## src/rtl/sensor_pkg.sv

```systemverilog
// Shared constants for the sensor conditioning stage: sensor bit positions,
// channel count, default debounce length and the tank level plausibility rule.
package sensor_pkg;

    localparam int IDX_HH = 0;
    localparam int IDX_MM = 1;
    localparam int IDX_LL = 2;
    localparam int IDX_UA = 3;
    localparam int IDX_US = 4;
    localparam int IDX_T  = 5;

    localparam int N_SENSORS          = 6;
    localparam int DEB_CYCLES_DEFAULT = 50000;

    // A higher level sensor reporting wet while a lower one is dry is physically impossible.
    function automatic logic level_implausible(input logic hh, input logic mm, input logic ll);
        return (hh & ~mm) | (mm & ~ll) | (hh & ~ll);
    endfunction

endpackage

```

## src/rtl/debounce_bit.sv

```systemverilog
// One conditioning channel: two-flop synchroniser, consecutive-cycle debounce
// counter, stable level register and a one-cycle change pulse.
module debounce_bit
    import sensor_pkg::*;
#(
    parameter int DEB_CYCLES = DEB_CYCLES_DEFAULT
) (
    input  logic clk,
    input  logic reset,
    input  logic raw,
    output logic stable,
    output logic change
);

    localparam int CNT_W = $clog2(DEB_CYCLES);
    localparam logic [CNT_W-1:0] CNT_MAX = CNT_W'(DEB_CYCLES - 1);

    logic             s1;
    logic             s2;
    logic [CNT_W-1:0] cnt;

    // Any cycle where the synced value agrees with the stable level restarts the count,
    // so only an uninterrupted run of DEB_CYCLES disagreeing cycles is accepted.
    always_ff @(posedge clk) begin
        if (reset) begin
            s1     <= 1'b0;
            s2     <= 1'b0;
            cnt    <= '0;
            stable <= 1'b0;
            change <= 1'b0;
        end else begin
            s1     <= raw;
            s2     <= s1;
            change <= 1'b0;
            if (s2 == stable) begin
                cnt <= '0;
            end else if (cnt == CNT_MAX) begin
                stable <= s2;
                cnt    <= '0;
                change <= 1'b1;
            end else begin
                cnt <= cnt + CNT_W'(1);
            end
        end
    end

endmodule

```

## src/rtl/sensor_conditioner.sv

```systemverilog
// Input conditioning for the irrigation controller: debounced sensor levels,
// change pulses, agro button pulse. Optional level check: SENSOR_COND_LEVEL_CHECK_EN.
module sensor_conditioner
    import sensor_pkg::*;
#(
    parameter int N_IN       = N_SENSORS,
    parameter int DEB_CYCLES = DEB_CYCLES_DEFAULT
) (
    input  logic            clk,
    input  logic            reset,
    input  logic [N_IN-1:0] raw_in,
    input  logic            agro_raw,
    output logic [N_IN-1:0] stable_out,
    output logic [N_IN-1:0] changed,
    output logic            agro_pulse,
    output logic            level_fault
);

    // The agro button rides along as the top channel so it gets identical conditioning.
    logic [N_IN:0] ch_raw;
    logic [N_IN:0] ch_stable;
    logic [N_IN:0] ch_change;

    assign ch_raw = {agro_raw, raw_in};

    for (genvar i = 0; i <= N_IN; i++) begin : g_chan
        debounce_bit #(
            .DEB_CYCLES(DEB_CYCLES)
        ) u_deb (
            .clk   (clk),
            .reset (reset),
            .raw   (ch_raw[i]),
            .stable(ch_stable[i]),
            .change(ch_change[i])
        );
    end

    assign stable_out = ch_stable[N_IN-1:0];
    assign changed    = ch_change[N_IN-1:0];
    assign agro_pulse = ch_change[N_IN] & ch_stable[N_IN];

`ifdef SENSOR_COND_LEVEL_CHECK_EN
    always_ff @(posedge clk) begin
        if (reset) begin
            level_fault <= 1'b0;
        end else begin
            level_fault <= level_implausible(stable_out[IDX_HH], stable_out[IDX_MM], stable_out[IDX_LL]);
        end
    end
`else
    assign level_fault = 1'b0;
`endif

endmodule

```

## config.mk

```make
export PLATFORM = ihp-sg13g2
export DESIGN_NAME = sensor_conditioner
export DESIGN_NICKNAME = d
export VERILOG_FILES = /design/src/rtl/sensor_pkg.sv /design/src/rtl/debounce_bit.sv /design/src/rtl/sensor_conditioner.sv
export SDC_FILE = /design/constraint.sdc
export NUM_CORES = 1
export LEC_CHECK = 0
export ABC_AREA = 1
export BUFFER_PORTS_ARGS = -buffer_cell sg13g2_buf_2
export CAP_MARGIN = 20
export CORE_MARGIN = 20
export CORE_UTILIZATION = 40
export DETAILED_ROUTE_END_ITERATION = 7
export PLACE_DENSITY = 0.56
export SYNTH_ARGS = -nofsm -noshare
export SYNTH_HDL_FRONTEND = slang
export SYNTH_SLANG_ARGS = --single-unit
```

## constraint.sdc

```tcl
create_clock -name clk -period 3.8 [get_ports clk]
set_input_delay 0.19 -clock clk [delete_from_list [all_inputs] [get_ports clk]]
set_output_delay 0.19 -clock clk [all_outputs]
set_load 0.05 [all_outputs]
```

==> results.md, run 1 <==
- Starting Density: 40.8%
- DRC: 0
- Total Wirelength: roughly 15 mm
- CTS Hold Bufs: 9
- Synthesized cell area: about 11000 um2
- Post-cts sizing count: 0
- Fillers: roughly 1600
- Failing checks: max-fanout violations
- Pre-CTS WS: 2.24 ns
- Critical Path Sink Type: register
- Final hold viol count: 0
- Register share of total power: a little over half
- Initial DRC count: 94
- CP Data Arrival Time: between 1.5 and 2 ns
- Row count: 44
- Switch Pwr: 0.000554 W
- Clock transition at the registers of the reported paths: 0.02 ns
- R2r setup slk: 2.26 ns
- Root Buffer: buf_8
- Post-synthesis sequential area ratio: 60.0%
- Min cycle time layout: 1.54 ns
- Worst hold endpoint: g_chan[6].u_deb.s2
- Max stage delay on crit path: 0.21 ns
- Slew Limit Fails: 0
- Clock skew: 0.00510 ns
- Area Growth Syn to Fin: 24.7%
- HP Start: g_chan[6].u_deb.s1
- Sequential Area: 6860 um2
- Yosys warns: 1
- Tap cells: 0
- Tcrit/Tclk final: around 40%
- Final setup viols: 0
- Run status: complete, but fails checks
- Clock network power share: 46.4%
- Max Cap Violations: 0
- Peak supply drop: 4.57 mV
- Die height: 209 um
- Internal: ~0.0033 W
- Post-CTS Setup Inserts: 0
- WS Path Type: reg -> reg
- Antenna violations before repair: 0
- Global-route wire length before repair: between 20 and 30 mm
- Cells after synthesis: about 690
- Clk sink count: 140
- # IOs: 23
- Multi-input gate area: 3890 um2
- Hold path depth: 1
- CP Data Required Time: 4.05 ns
- Clock buffer depth: 3
- Power per cell area: 269 nW/um2
- Core ar.: 28000 um2
- Drt wl/cell: 16.8 um
- Synth unique cells: 24
- Total GRT Usage: 4.82%
- Vias in the first global route: approximately 4500
- Vias/cell: 4.94
- Maximum clock frequency: 650 MHz
- Die area: roughly 44000 um2
- CP max stage cell: nand4_1
- HP Class: reg -> reg
- Register bit total from synthesis: 140
- Fraction of layout cells with a size suffix above 1: 12.8%
- Max FO, Critical Path: 5
- Vias: roughly 4500
- Net Sw Frac: 14.5%
- CTS Buf Count: 49
- H-tree depth: 5
- Worst skew pair latency: 0.37 ns
- Comb pwr share: 1.1%
- IO buf count: 21
- DRT antenna net count: 0
- CP Launch Type: register
- R2R cell count: 9
- Total global routing overflow: 0
- Setup TNS: 0 ns
- Rel. slew slack: 91.2%
- Gpl congestion: 0.484
- Least-Margin Pin Slew: 0.221 ns
- Leakage power: 932 nW
- Most frequent cells in the layout: dfrbpq_1, tiehi, nor2_1
- Layout net count: roughly 910
- Reg2Reg Capture Point: g_chan[4].u_deb.cnt[15]
- Hpwl dp: 11.0 mm
- Max-fanout violation count: 1
- CP Cell Sequence: nand2_2, nor3_2, nand4_1, nor3_2, nand4_1, nor3_2, nand2_2, nand2b_2, nor2b_2
- Most numerous cell on the critical path: nor3_2
- Antenna cells: 0
- Final Worst Setup Slack: 2.26 ns
- Avg Cell Area, Syn: 16.5 um2
- CTS tree: built
- Die Wd: 209 um
- RSZ-0062 raised after global routing: no
- Largest net degree at the start of global routing: 17
- First-pass DRT Iterations: 4
- Reg2reg start: g_chan[4].u_deb.cnt[0]
-- area by class of cell --
cell class,count,share of cell area (%)
clock inverters,12,0.458
repair buffers,41,2.93
inverters,89,3.40
multi-input cells,436,27.3
clock buffers,49,10.6
flip-flops and latches,140,48.1
tie cells,141,7.18
-- synthesized netlist by cell type (all sizes together) --
cell type / instances / area share [%]
nand2b: 6 / 0.62
dfrbpq: 140 / 60
tielo: 1 / 0.064
nor4: 7 / 0.67
a21oi: 15 / 1.2
or2: 1 / 0.079
nand3b: 5 / 0.56
nand3: 17 / 1.3
tiehi: 1 / 0.064
xnor2: 3 / 0.38
nor3: 112 / 9.8
inv: 89 / 4.2
nor2b: 42 / 3.8
buf: 24 / 1.5
nor2: 140 / 9.0
o21ai: 17 / 1.3
nand2: 54 / 3.8
and2: 6 / 0.48
nand4: 11 / 1.0
-- state kept, by name, summed over array words and instances (netlist names) --
name and count:
g_chan.u_deb.s1 7, g_chan.u_deb.cnt 112, g_chan.u_deb.s2 7, g_chan.u_deb.stable 7
g_chan.u_deb.change 7
-- cells by family (layout without fill, tap and decap cells) --
logic type                Yosys count  in the layout  synth area share [%]
buffers and inverters             113            191                  5.76
and+or+nand+nor                   401            401                  31.2
other                               2            141                 0.127
DFF                               140            140                  60.0
AOI/OAI and AO/OA                  32             32                  2.54
xor gates and xnor gates            3              3                 0.381
-- through the flow --
| stage | hold slack (ns) | power (W) | cell area [um2] | cells | utilization [%] |
|---|---|---|---|---|---|
| after floorplan | 0.246 | 0.00205 | 12400 | 830 | - |
| after global placement | 0.248 | 0.00206 | 12500 | 838 | 44.7 |
| after detailed placement | 0.249 | 0.00206 | 12500 | 838 | 44.7 |
| after CTS | 0.257 | 0.00386 | 14200 | 908 | 50.8 |
| after global routing | 0.261 | 0.00394 | 14200 | 908 | 50.8 |
| final | 0.256 | 0.00383 | 14200 | 908 | 50.8 |
-- how the worst max path moves through the flow --
stage                                          to                    from  slack, ns
after global placement    g_chan[6].u_deb.cnt[15]                   reset       2.30
after detailed placement  g_chan[6].u_deb.cnt[15]                   reset       2.24
after floorplan           g_chan[1].u_deb.cnt[15]  g_chan[1].u_deb.cnt[0]       2.48
after CTS                 g_chan[4].u_deb.cnt[15]  g_chan[4].u_deb.cnt[0]       2.23
after global routing      g_chan[5].u_deb.cnt[13]  g_chan[5].u_deb.cnt[0]       2.05
final                     g_chan[4].u_deb.cnt[15]  g_chan[4].u_deb.cnt[0]       2.26
-- layer usage --
layer	up-vias	GRT usage, %	wire [um]
Metal3	24	7.64	6470
Metal5	-	0	0
Metal2	1860	12.1	8740
Metal4	0	0	78
Metal1	2599	-	-
-- power groups by stage --
| stage | Combinational, W | Clock (W) | Sequential [W] |
|---|---|---|---|
| after CTS | 0.0000410 | 0.00181 | 0.00201 |
| final | 0.0000425 | 0.00178 | 0.00201 |
| after floorplan | 0.0000280 | 0 | 0.00202 |
| after detailed placement | 0.0000353 | 0 | 0.00202 |
| after global routing | 0.0000494 | 0.00188 | 0.00201 |
| after global placement | 0.0000350 | 0 | 0.00202 |
-- worst max-delay path: cells and delay by family, from the launching register on --
kind             cells  cell delay, ns
AND/OR/NAND/NOR      9            1.22
flip-flops           1            0.20
Power figures use the tool's default switching activity.
==> run 2: changes to the inputs <==
clock period = 1.5 ns   (was 3.8 ns; I/O delays follow)
==> results.md, run 2 (synthesis results as in run 1) <==
- Antenna cells: 0 (unchanged)
- Vias in the first global route: 4666 (was 4508)
- Power per cell area: 663 nW/um2 (was 269 nW/um2)
- Reg2reg start: g_chan[2].u_deb.cnt[0] (was g_chan[4].u_deb.cnt[0])
- CP Data Arrival Time: 1.65 ns (was 1.79 ns)
- Core ar.: 28000 um2 (unchanged)
- Min cycle time layout: 1.41 ns (was 1.54 ns)
- Final Worst Setup Slack: 0.0931 ns (was 2.26 ns)
- Clock buffer depth: 3 (unchanged)
- Reg2Reg Capture Point: g_chan[2].u_deb.cnt[15] (was g_chan[4].u_deb.cnt[15])
- Max FO, Critical Path: 4 (was 5)
- Final setup viols: 0 (unchanged)
- Vias/cell: 4.85 (was 4.94)
- Internal: 0.00830 W (was 0.00328 W)
- WS Path Type: reg -> reg (unchanged)
- Final non-filler cell area: 14700 um2 (was 14200 um2)
- CTS tree: built (unchanged)
- CP Launch Type: register (unchanged)
- Worst skew pair latency: 0.37 ns (about the same)
- Total Wirelength: 15.5 mm (was 15.3 mm)
- Die area: 43700 um2 (unchanged)
- Tcrit/Tclk final: 93.8% (was 40.5%)
- Tap cells: 0 (unchanged)
- Leakage power: 905 nW (was 932 nW)
- First-pass DRT Iterations: 4 (unchanged)
- DRT antenna net count: 0 (unchanged)
- Row count: 44 (unchanged)
- H-tree depth: 5 (unchanged)
- Root Buffer: buf_8 (unchanged)
- Critical Path Sink Type: register (unchanged)
- Max FFs per register: 112 (unchanged)
- CTS Buf Count: 49 (unchanged)
- RSZ-0062 raised after global routing: yes (was no)
- Final hold viol count: 0 (unchanged)
- Pre-CTS WS: 0.0140 ns (was 2.24 ns)
- IO buf count: 21 (unchanged)
- Drt wl/cell: 16.3 um (was 16.8 um)
- Die height: 209 um (unchanged)
- Antenna violations before repair: 0 (unchanged)
- Switch Pwr: 0.00142 W (was 0.000554 W)
- Run status: complete, but fails checks (unchanged)
- Max-fanout violation count: 1 (unchanged)
- Initial DRC count: 191 (was 94)
- Global-route wire length before repair: 25.6 mm (was 25.4 mm)
- Clock transition at the registers of the reported paths: 0.02 ns (about the same)
- Clock skew: 0.00594 ns (was 0.00510 ns)
- Biggest register: g_chan.u_deb.cnt (unchanged)
- Fraction of layout cells with a size suffix above 1: 14.6% (was 12.8%)
- Starting Density: 40.8% (unchanged)
- Least-Margin Pin Slew: 0.231 ns (was 0.221 ns)
- # IOs: 23 (unchanged)
- Rel. slew slack: 90.8% (was 91.2%)
- Hold path depth: 3 (was 1)
- Register share of total power: 52.4% (was 52.5%)
- Layout net count: 954 (was 907)
- Area Growth Syn to Fin: 28.3% (was 24.7%)
- HP Class: in -> reg (was reg -> reg)
- Slew Limit Fails: 0 (unchanged)
- DRC: 0 (unchanged)
- Hpwl dp: 11.0 mm (about the same)
- Die Wd: 209 um (unchanged)
- Gpl congestion: 0.483 (was 0.484)
- Peak supply drop: 24.1 mV (was 4.57 mV)
- Worst hold endpoint: g_chan[1].u_deb.s1 (was g_chan[6].u_deb.s2)
- Commonest non-fill, non-tap cell in the layout: tiehi
- Failing checks: max-fanout violations (unchanged)
- Clk sink count: 140 (unchanged)
- Total GRT Usage: 4.87% (was 4.82%)
- R2R cell count: 13 (was 9)
- Most frequent cells in the layout: tiehi, nor2_1, dfrbpq_1 (was dfrbpq_1, tiehi, nor2_1)
- R2r setup slk: 0.09 ns (was 2.26 ns)
- Largest net degree at the start of global routing: 17 (unchanged)
- Vias: 4627 (was 4483)
- HP Start: raw_in[1] (was g_chan[6].u_deb.s1)
- Comb pwr share: 1.1% (about the same)
- Clock network power share: 46.5% (was 46.4%)
- CP Data Required Time: 1.75 ns (was 4.05 ns)
- Total global routing overflow: 0 (unchanged)
- Placement Cell Area: 12600 um2 (was 12500 um2)
- Maximum clock frequency: 711 MHz (was 650 MHz)
- Max Cap Violations: 0 (unchanged)
- Net Sw Frac: 14.6% (was 14.5%)
## run 2: worst max-delay path by stage
stage	start	to	slack, ns	cells after the start
after floorplan	g_chan[1].u_deb.cnt[0]	g_chan[1].u_deb.cnt[15]	0.18	9
after global placement	g_chan[6].u_deb.cnt[0]	g_chan[6].u_deb.cnt[15]	0.09	13
after detailed placement	g_chan[2].u_deb.cnt[0]	g_chan[2].u_deb.cnt[15]	0.01	13
after CTS	g_chan[2].u_deb.cnt[0]	g_chan[2].u_deb.cnt[15]	0.003	13
after global routing	g_chan[1].u_deb.cnt[0]	g_chan[1].u_deb.cnt[15]	-0.03	10
final	g_chan[2].u_deb.cnt[0]	g_chan[2].u_deb.cnt[15]	0.09	13
## run 2: area by class of cell
class | instances | area (um2)
Timing Repair Buffer | 88 | 771
Sequential cell | 140 | 6870
Multi-Input combinational cell | 436 | 3940
Fill cell | 1591 | 13400
Inverter | 89 | 484
Clock buffer | 49 | 1500
Clock inverter | 12 | 65.3
Tie cell | 141 | 1020
## run 2: critical path, stage by stage, from the launching register on
cell and delay (ns):
dfrbpq_2 0.19, nand2_2 0.05, nor2b_2 0.07, nand2_2 0.07, nor2b_2 0.07, nand2_2 0.07, nor2b_2 0.08, nand2_2 0.07
nor2_2 0.09, nand3_1 0.15, nor3_2 0.16, and2_1 0.13, nor2_1 0.04, nor2_1 0.05
## run 2: layer usage
metal | vias to the layer above | track usage [%] | wire length, um
Metal1 | 2703 | - | -
Metal2 | 1910 | 12.4 | 9020
Metal3 | 14 | 7.58 | 6470
Metal4 | 0 | 0 | 45
Metal5 | - | 0 | 0
## run 2: through the flow
stage	util (%)	hold WS, ns	power (W)	setup TNS (ns)	std cells
after floorplan	-	0.165	0.00520	0	830
after global placement	45.0	0.228	0.00522	0	848
after detailed placement	45.0	0.230	0.00522	0	848
after CTS	51.1	0.214	0.00978	0	918
after global routing	52.3	0.213	0.0100	-0.0968	955
final	52.3	0.235	0.00972	0	955
## run 2: power by group through the flow
stage | Clock (W) | Combinational, W | Sequential (W)
finish | 0.00452 | 0.000111 | 0.00509
global route | 0.00479 | 0.000129 | 0.00509
CTS | 0.00459 | 0.000108 | 0.00509
detailed placement | 0 | 0.0000932 | 0.00513
global placement | 0 | 0.0000928 | 0.00513
floorplan | 0 | 0.0000709 | 0.00513
## run 2: repair_timing
| item | in CTS | in global routing |
|---|---|---|
| hold buffers | 9 | 0 |
| hold endpoints to repair | 8 | 0 |
| setup buffers | 0 | 37 |
| resized for setup | 0 | 16 |
| setup endpoints to repair | 0 | 21 |
==> run 3: changes to the inputs <==
ABC_AREA = default   (was 1)
PLACE_DENSITY = default   (was 0.56)
PLACE_DENSITY_LB_ADDON = 0.1   (was default)
==> results.md, run 3 <==
- Most frequent cells in the layout: dfrbpq_1, tiehi, nor2_1 (was tiehi, nor2_1, dfrbpq_1)
- Max FO, Critical Path: 8 (was 4)
- Tot Pwr: 0.00970 W (was 0.00972 W)
- Synth area leader: dfrbpq_1 (unchanged)
- Maximum clock frequency: 775 MHz (was 711 MHz)
- Fraction of layout cells with a size suffix above 1: 9.75% (was 14.6%)
- Total GRT Usage: 5.04% (was 4.87%)
- CTS tree: built (unchanged)
- Yosys warns: 1 (unchanged)
- Peak supply drop: 18.1 mV (was 24.1 mV)
- Least-Margin Pin Slew: 0.296 ns (was 0.231 ns)
- Hold path depth: 3 (unchanged)
- Layout net count: 922 (was 954)
- Slew Limit Fails: 0 (unchanged)
- Vias/cell: 5.23 (was 4.85)
- Final hold viol count: 0 (unchanged)
- Worst skew pair latency: 0.37 ns (about the same)
- Clock buffer depth: 3 (unchanged)
- Largest net degree at the start of global routing: 17 (unchanged)
- Post-cts sizing count: 0 (unchanged)
- Tcrit/Tclk final: 86.0% (was 93.8%)
- Total Wirelength: 16.9 mm (was 15.5 mm)
- Gpl congestion: 0.470 (was 0.483)
- DRT antenna net count: 0 (unchanged)
- Drt wl/cell: 18.3 um (was 16.3 um)
- Clock transition at the registers of the reported paths: 0.03 ns (was 0.02 ns)
- Die area: 47400 um2 (was 43700 um2)
- RSZ-0062 raised after global routing: no (was yes)
- HP Class: in -> reg (unchanged)
- Antenna violations before repair: 0 (unchanged)
- Count leader, synth: dfrbpq_1 (unchanged)
- CP Data Arrival Time: 1.53 ns (was 1.65 ns)
- Synthesized cell area: 12600 um2 (was 11400 um2)
- Core ar.: 30900 um2 (was 28000 um2)
- Clock skew: 0.00503 ns (was 0.00594 ns)
- Setup TNS: 0 ns (unchanged)
- Fillers: 1782 (was 1591)
- WS Path Type: reg -> reg (unchanged)
- Max-fanout violation count: 1 (unchanged)
- Initial DRC count: 187 (was 191)
- H-tree depth: 5 (unchanged)
- Die height: 218 um (was 209 um)
- Power per cell area: 636 nW/um2 (was 663 nW/um2)
- Avg Cell Area, Syn: 17.7 um2 (was 16.5 um2)
- Max Cap Violations: 0 (unchanged)
- Leakage power: 1050 nW (was 905 nW)
- Post-synthesis sequential area ratio: 54.2% (was 60.0%)
- Rel. slew slack: 88.2% (was 90.8%)
- Global-route wire length before repair: 29.1 mm (was 25.6 mm)
- Antenna cells: 0 (unchanged)
- Area contributors post-synth: dfrbpq_1, xnor2_1, nor2_1, xor2_1, nand4_1 (was dfrbpq_1, nor2_1, nor3_1, inv_1, nand2_1)
- IO buf count: 21 (unchanged)
- Failing checks: max-fanout violations (unchanged)
- Area Growth Syn to Fin: 20.6% (was 28.3%)
- CTS Buf Count: 49 (unchanged)
- First-pass DRT Iterations: 4 (unchanged)
- Starting Density: 41.0% (was 40.8%)
- CP Launch Type: register (unchanged)
- Register bit total from synthesis: 140 (unchanged)
- CP Data Required Time: 1.74 ns (was 1.75 ns)
- # IOs: 23 (unchanged)
- Synth top cells by count: dfrbpq_1, nor2_1, xnor2_1 (was dfrbpq_1, nor2_1, nor3_1)
- Critical Path Sink Type: register (unchanged)
- Hpwl dp: 12.4 mm (was 11.0 mm)
- Root Buffer: buf_8 (unchanged)
- R2R cell count: 5 (was 13)
- Tap cells: 0 (unchanged)
- Run status: complete, but fails checks (unchanged)
- Min cycle time layout: 1.29 ns (was 1.41 ns)
- Vias in the first global route: 5181 (was 4666)
- DRC: 0 (unchanged)
- Yosys top cell area share: 54.2% (was 60.0%)
- Cells after synthesis: 715 (was 691)
- Die Wd: 218 um (was 209 um)
- Max FFs per register: 112 (unchanged)
- Final setup viols: 0 (unchanged)
- Vias: 4829 (was 4627)
- Synth unique cells: 32 (was 24)
- Row count: 46 (was 44)
- Ys flop type: dfrbpq_1 (unchanged)
- Clk sink count: 140 (unchanged)
- Biggest register: g_chan.u_deb.cnt (unchanged)
- Total global routing overflow: 0 (unchanged)
[run 3: cell count changes after synthesis, moves of 22 or more]
| cell | delta |
|---|---|
| nand4_1 | +24 |
| nor4_1 | +22 |
| nor3_1 | -77 |
| xnor2_1 | +72 |
| xor2_1 | +28 |
| inv_1 | -58 |
[run 3: final timing paths]
check | slack (ns) | startpoint | endpoint
hold / removal | 0.24 | raw_in[4] | g_chan[4].u_deb.s1
setup reg to reg | 0.21 | g_chan[4].u_deb.cnt[0] | g_chan[4].u_deb.cnt[1]
setup / recovery | 0.21 | g_chan[4].u_deb.cnt[0] | g_chan[4].u_deb.cnt[1]
hold reg to reg | 0.25 | g_chan[5].u_deb.s1 | g_chan[5].u_deb.s2
[run 3: logic make-up (layout without fill, tap and decap cells)]
group | after synthesis | count (layout) | share of synthesized area, %
simple gates | 346 | 346 | 24.7
flops | 140 | 140 | 54.2
xor+xnor | 103 | 103 | 11.8
buf+inv | 87 | 156 | 6.11
compound gates | 35 | 35 | 2.77
other cells | 2 | 141 | 0.115
mux | 2 | 2 | 0.287
[run 3: report_power, final]
| group | total [W] | internal [W] | switching [W] |
|---|---|---|---|
| sequential | 0.00509 | 0.00508 | 0.00000918 |
| combinational | 0.000120 | 0.0000434 | 0.0000765 |
| clock | 0.00449 | 0.00318 | 0.00131 |
[run 3: area by class of cell]
cell class | instances | area [um2] | share of cell area (%)
Clock inverter | 12 | 65.3 | 0.428
Timing Repair Buffer | 64 | 630 | 4.13
Clock buffer | 49 | 1500 | 9.86
Sequential cell | 140 | 6860 | 45.0
Multi-Input combinational cell | 486 | 5000 | 32.8
Tie cell | 141 | 1020 | 6.71
Inverter | 31 | 169 | 1.11
[run 3: timing repair]
action,4_1_cts,5_1_grt
hold buffers,8,0
setup endpoints to repair,0,1
setup buffers,0,3
endpoints found under the hold margin,10,0
[run 3: stage by stage]
stage	instances	area [um2]	hold WS, ns	util, %	worst slack, ns
final	923	15300	0.236	49.4	0.210
after global routing	923	15300	0.216	49.4	0.0633
after CTS	920	15200	0.209	49.3	0.121
after detailed placement	851	13500	0.230	43.8	0.133
after global placement	851	13500	0.230	43.8	0.239
after floorplan	854	13700	0.165	-	0.318
[run 3: worst max-delay path: stages, from the launching register on]
cell and delay, ns:
dfrbpq_1 0.24, and4_1 0.27, nand4_1 0.18, o21ai_1 0.16
buf_1 0.24, nor2_1 0.08
[run 3: metal layers]
metal	routed length, um	vias to the layer above	track usage (%)
Metal5	4	-	0
Metal2	9650	2042	12.8
Metal3	7040	55	7.93
Metal4	208	2	0
Metal1	-	2730	-
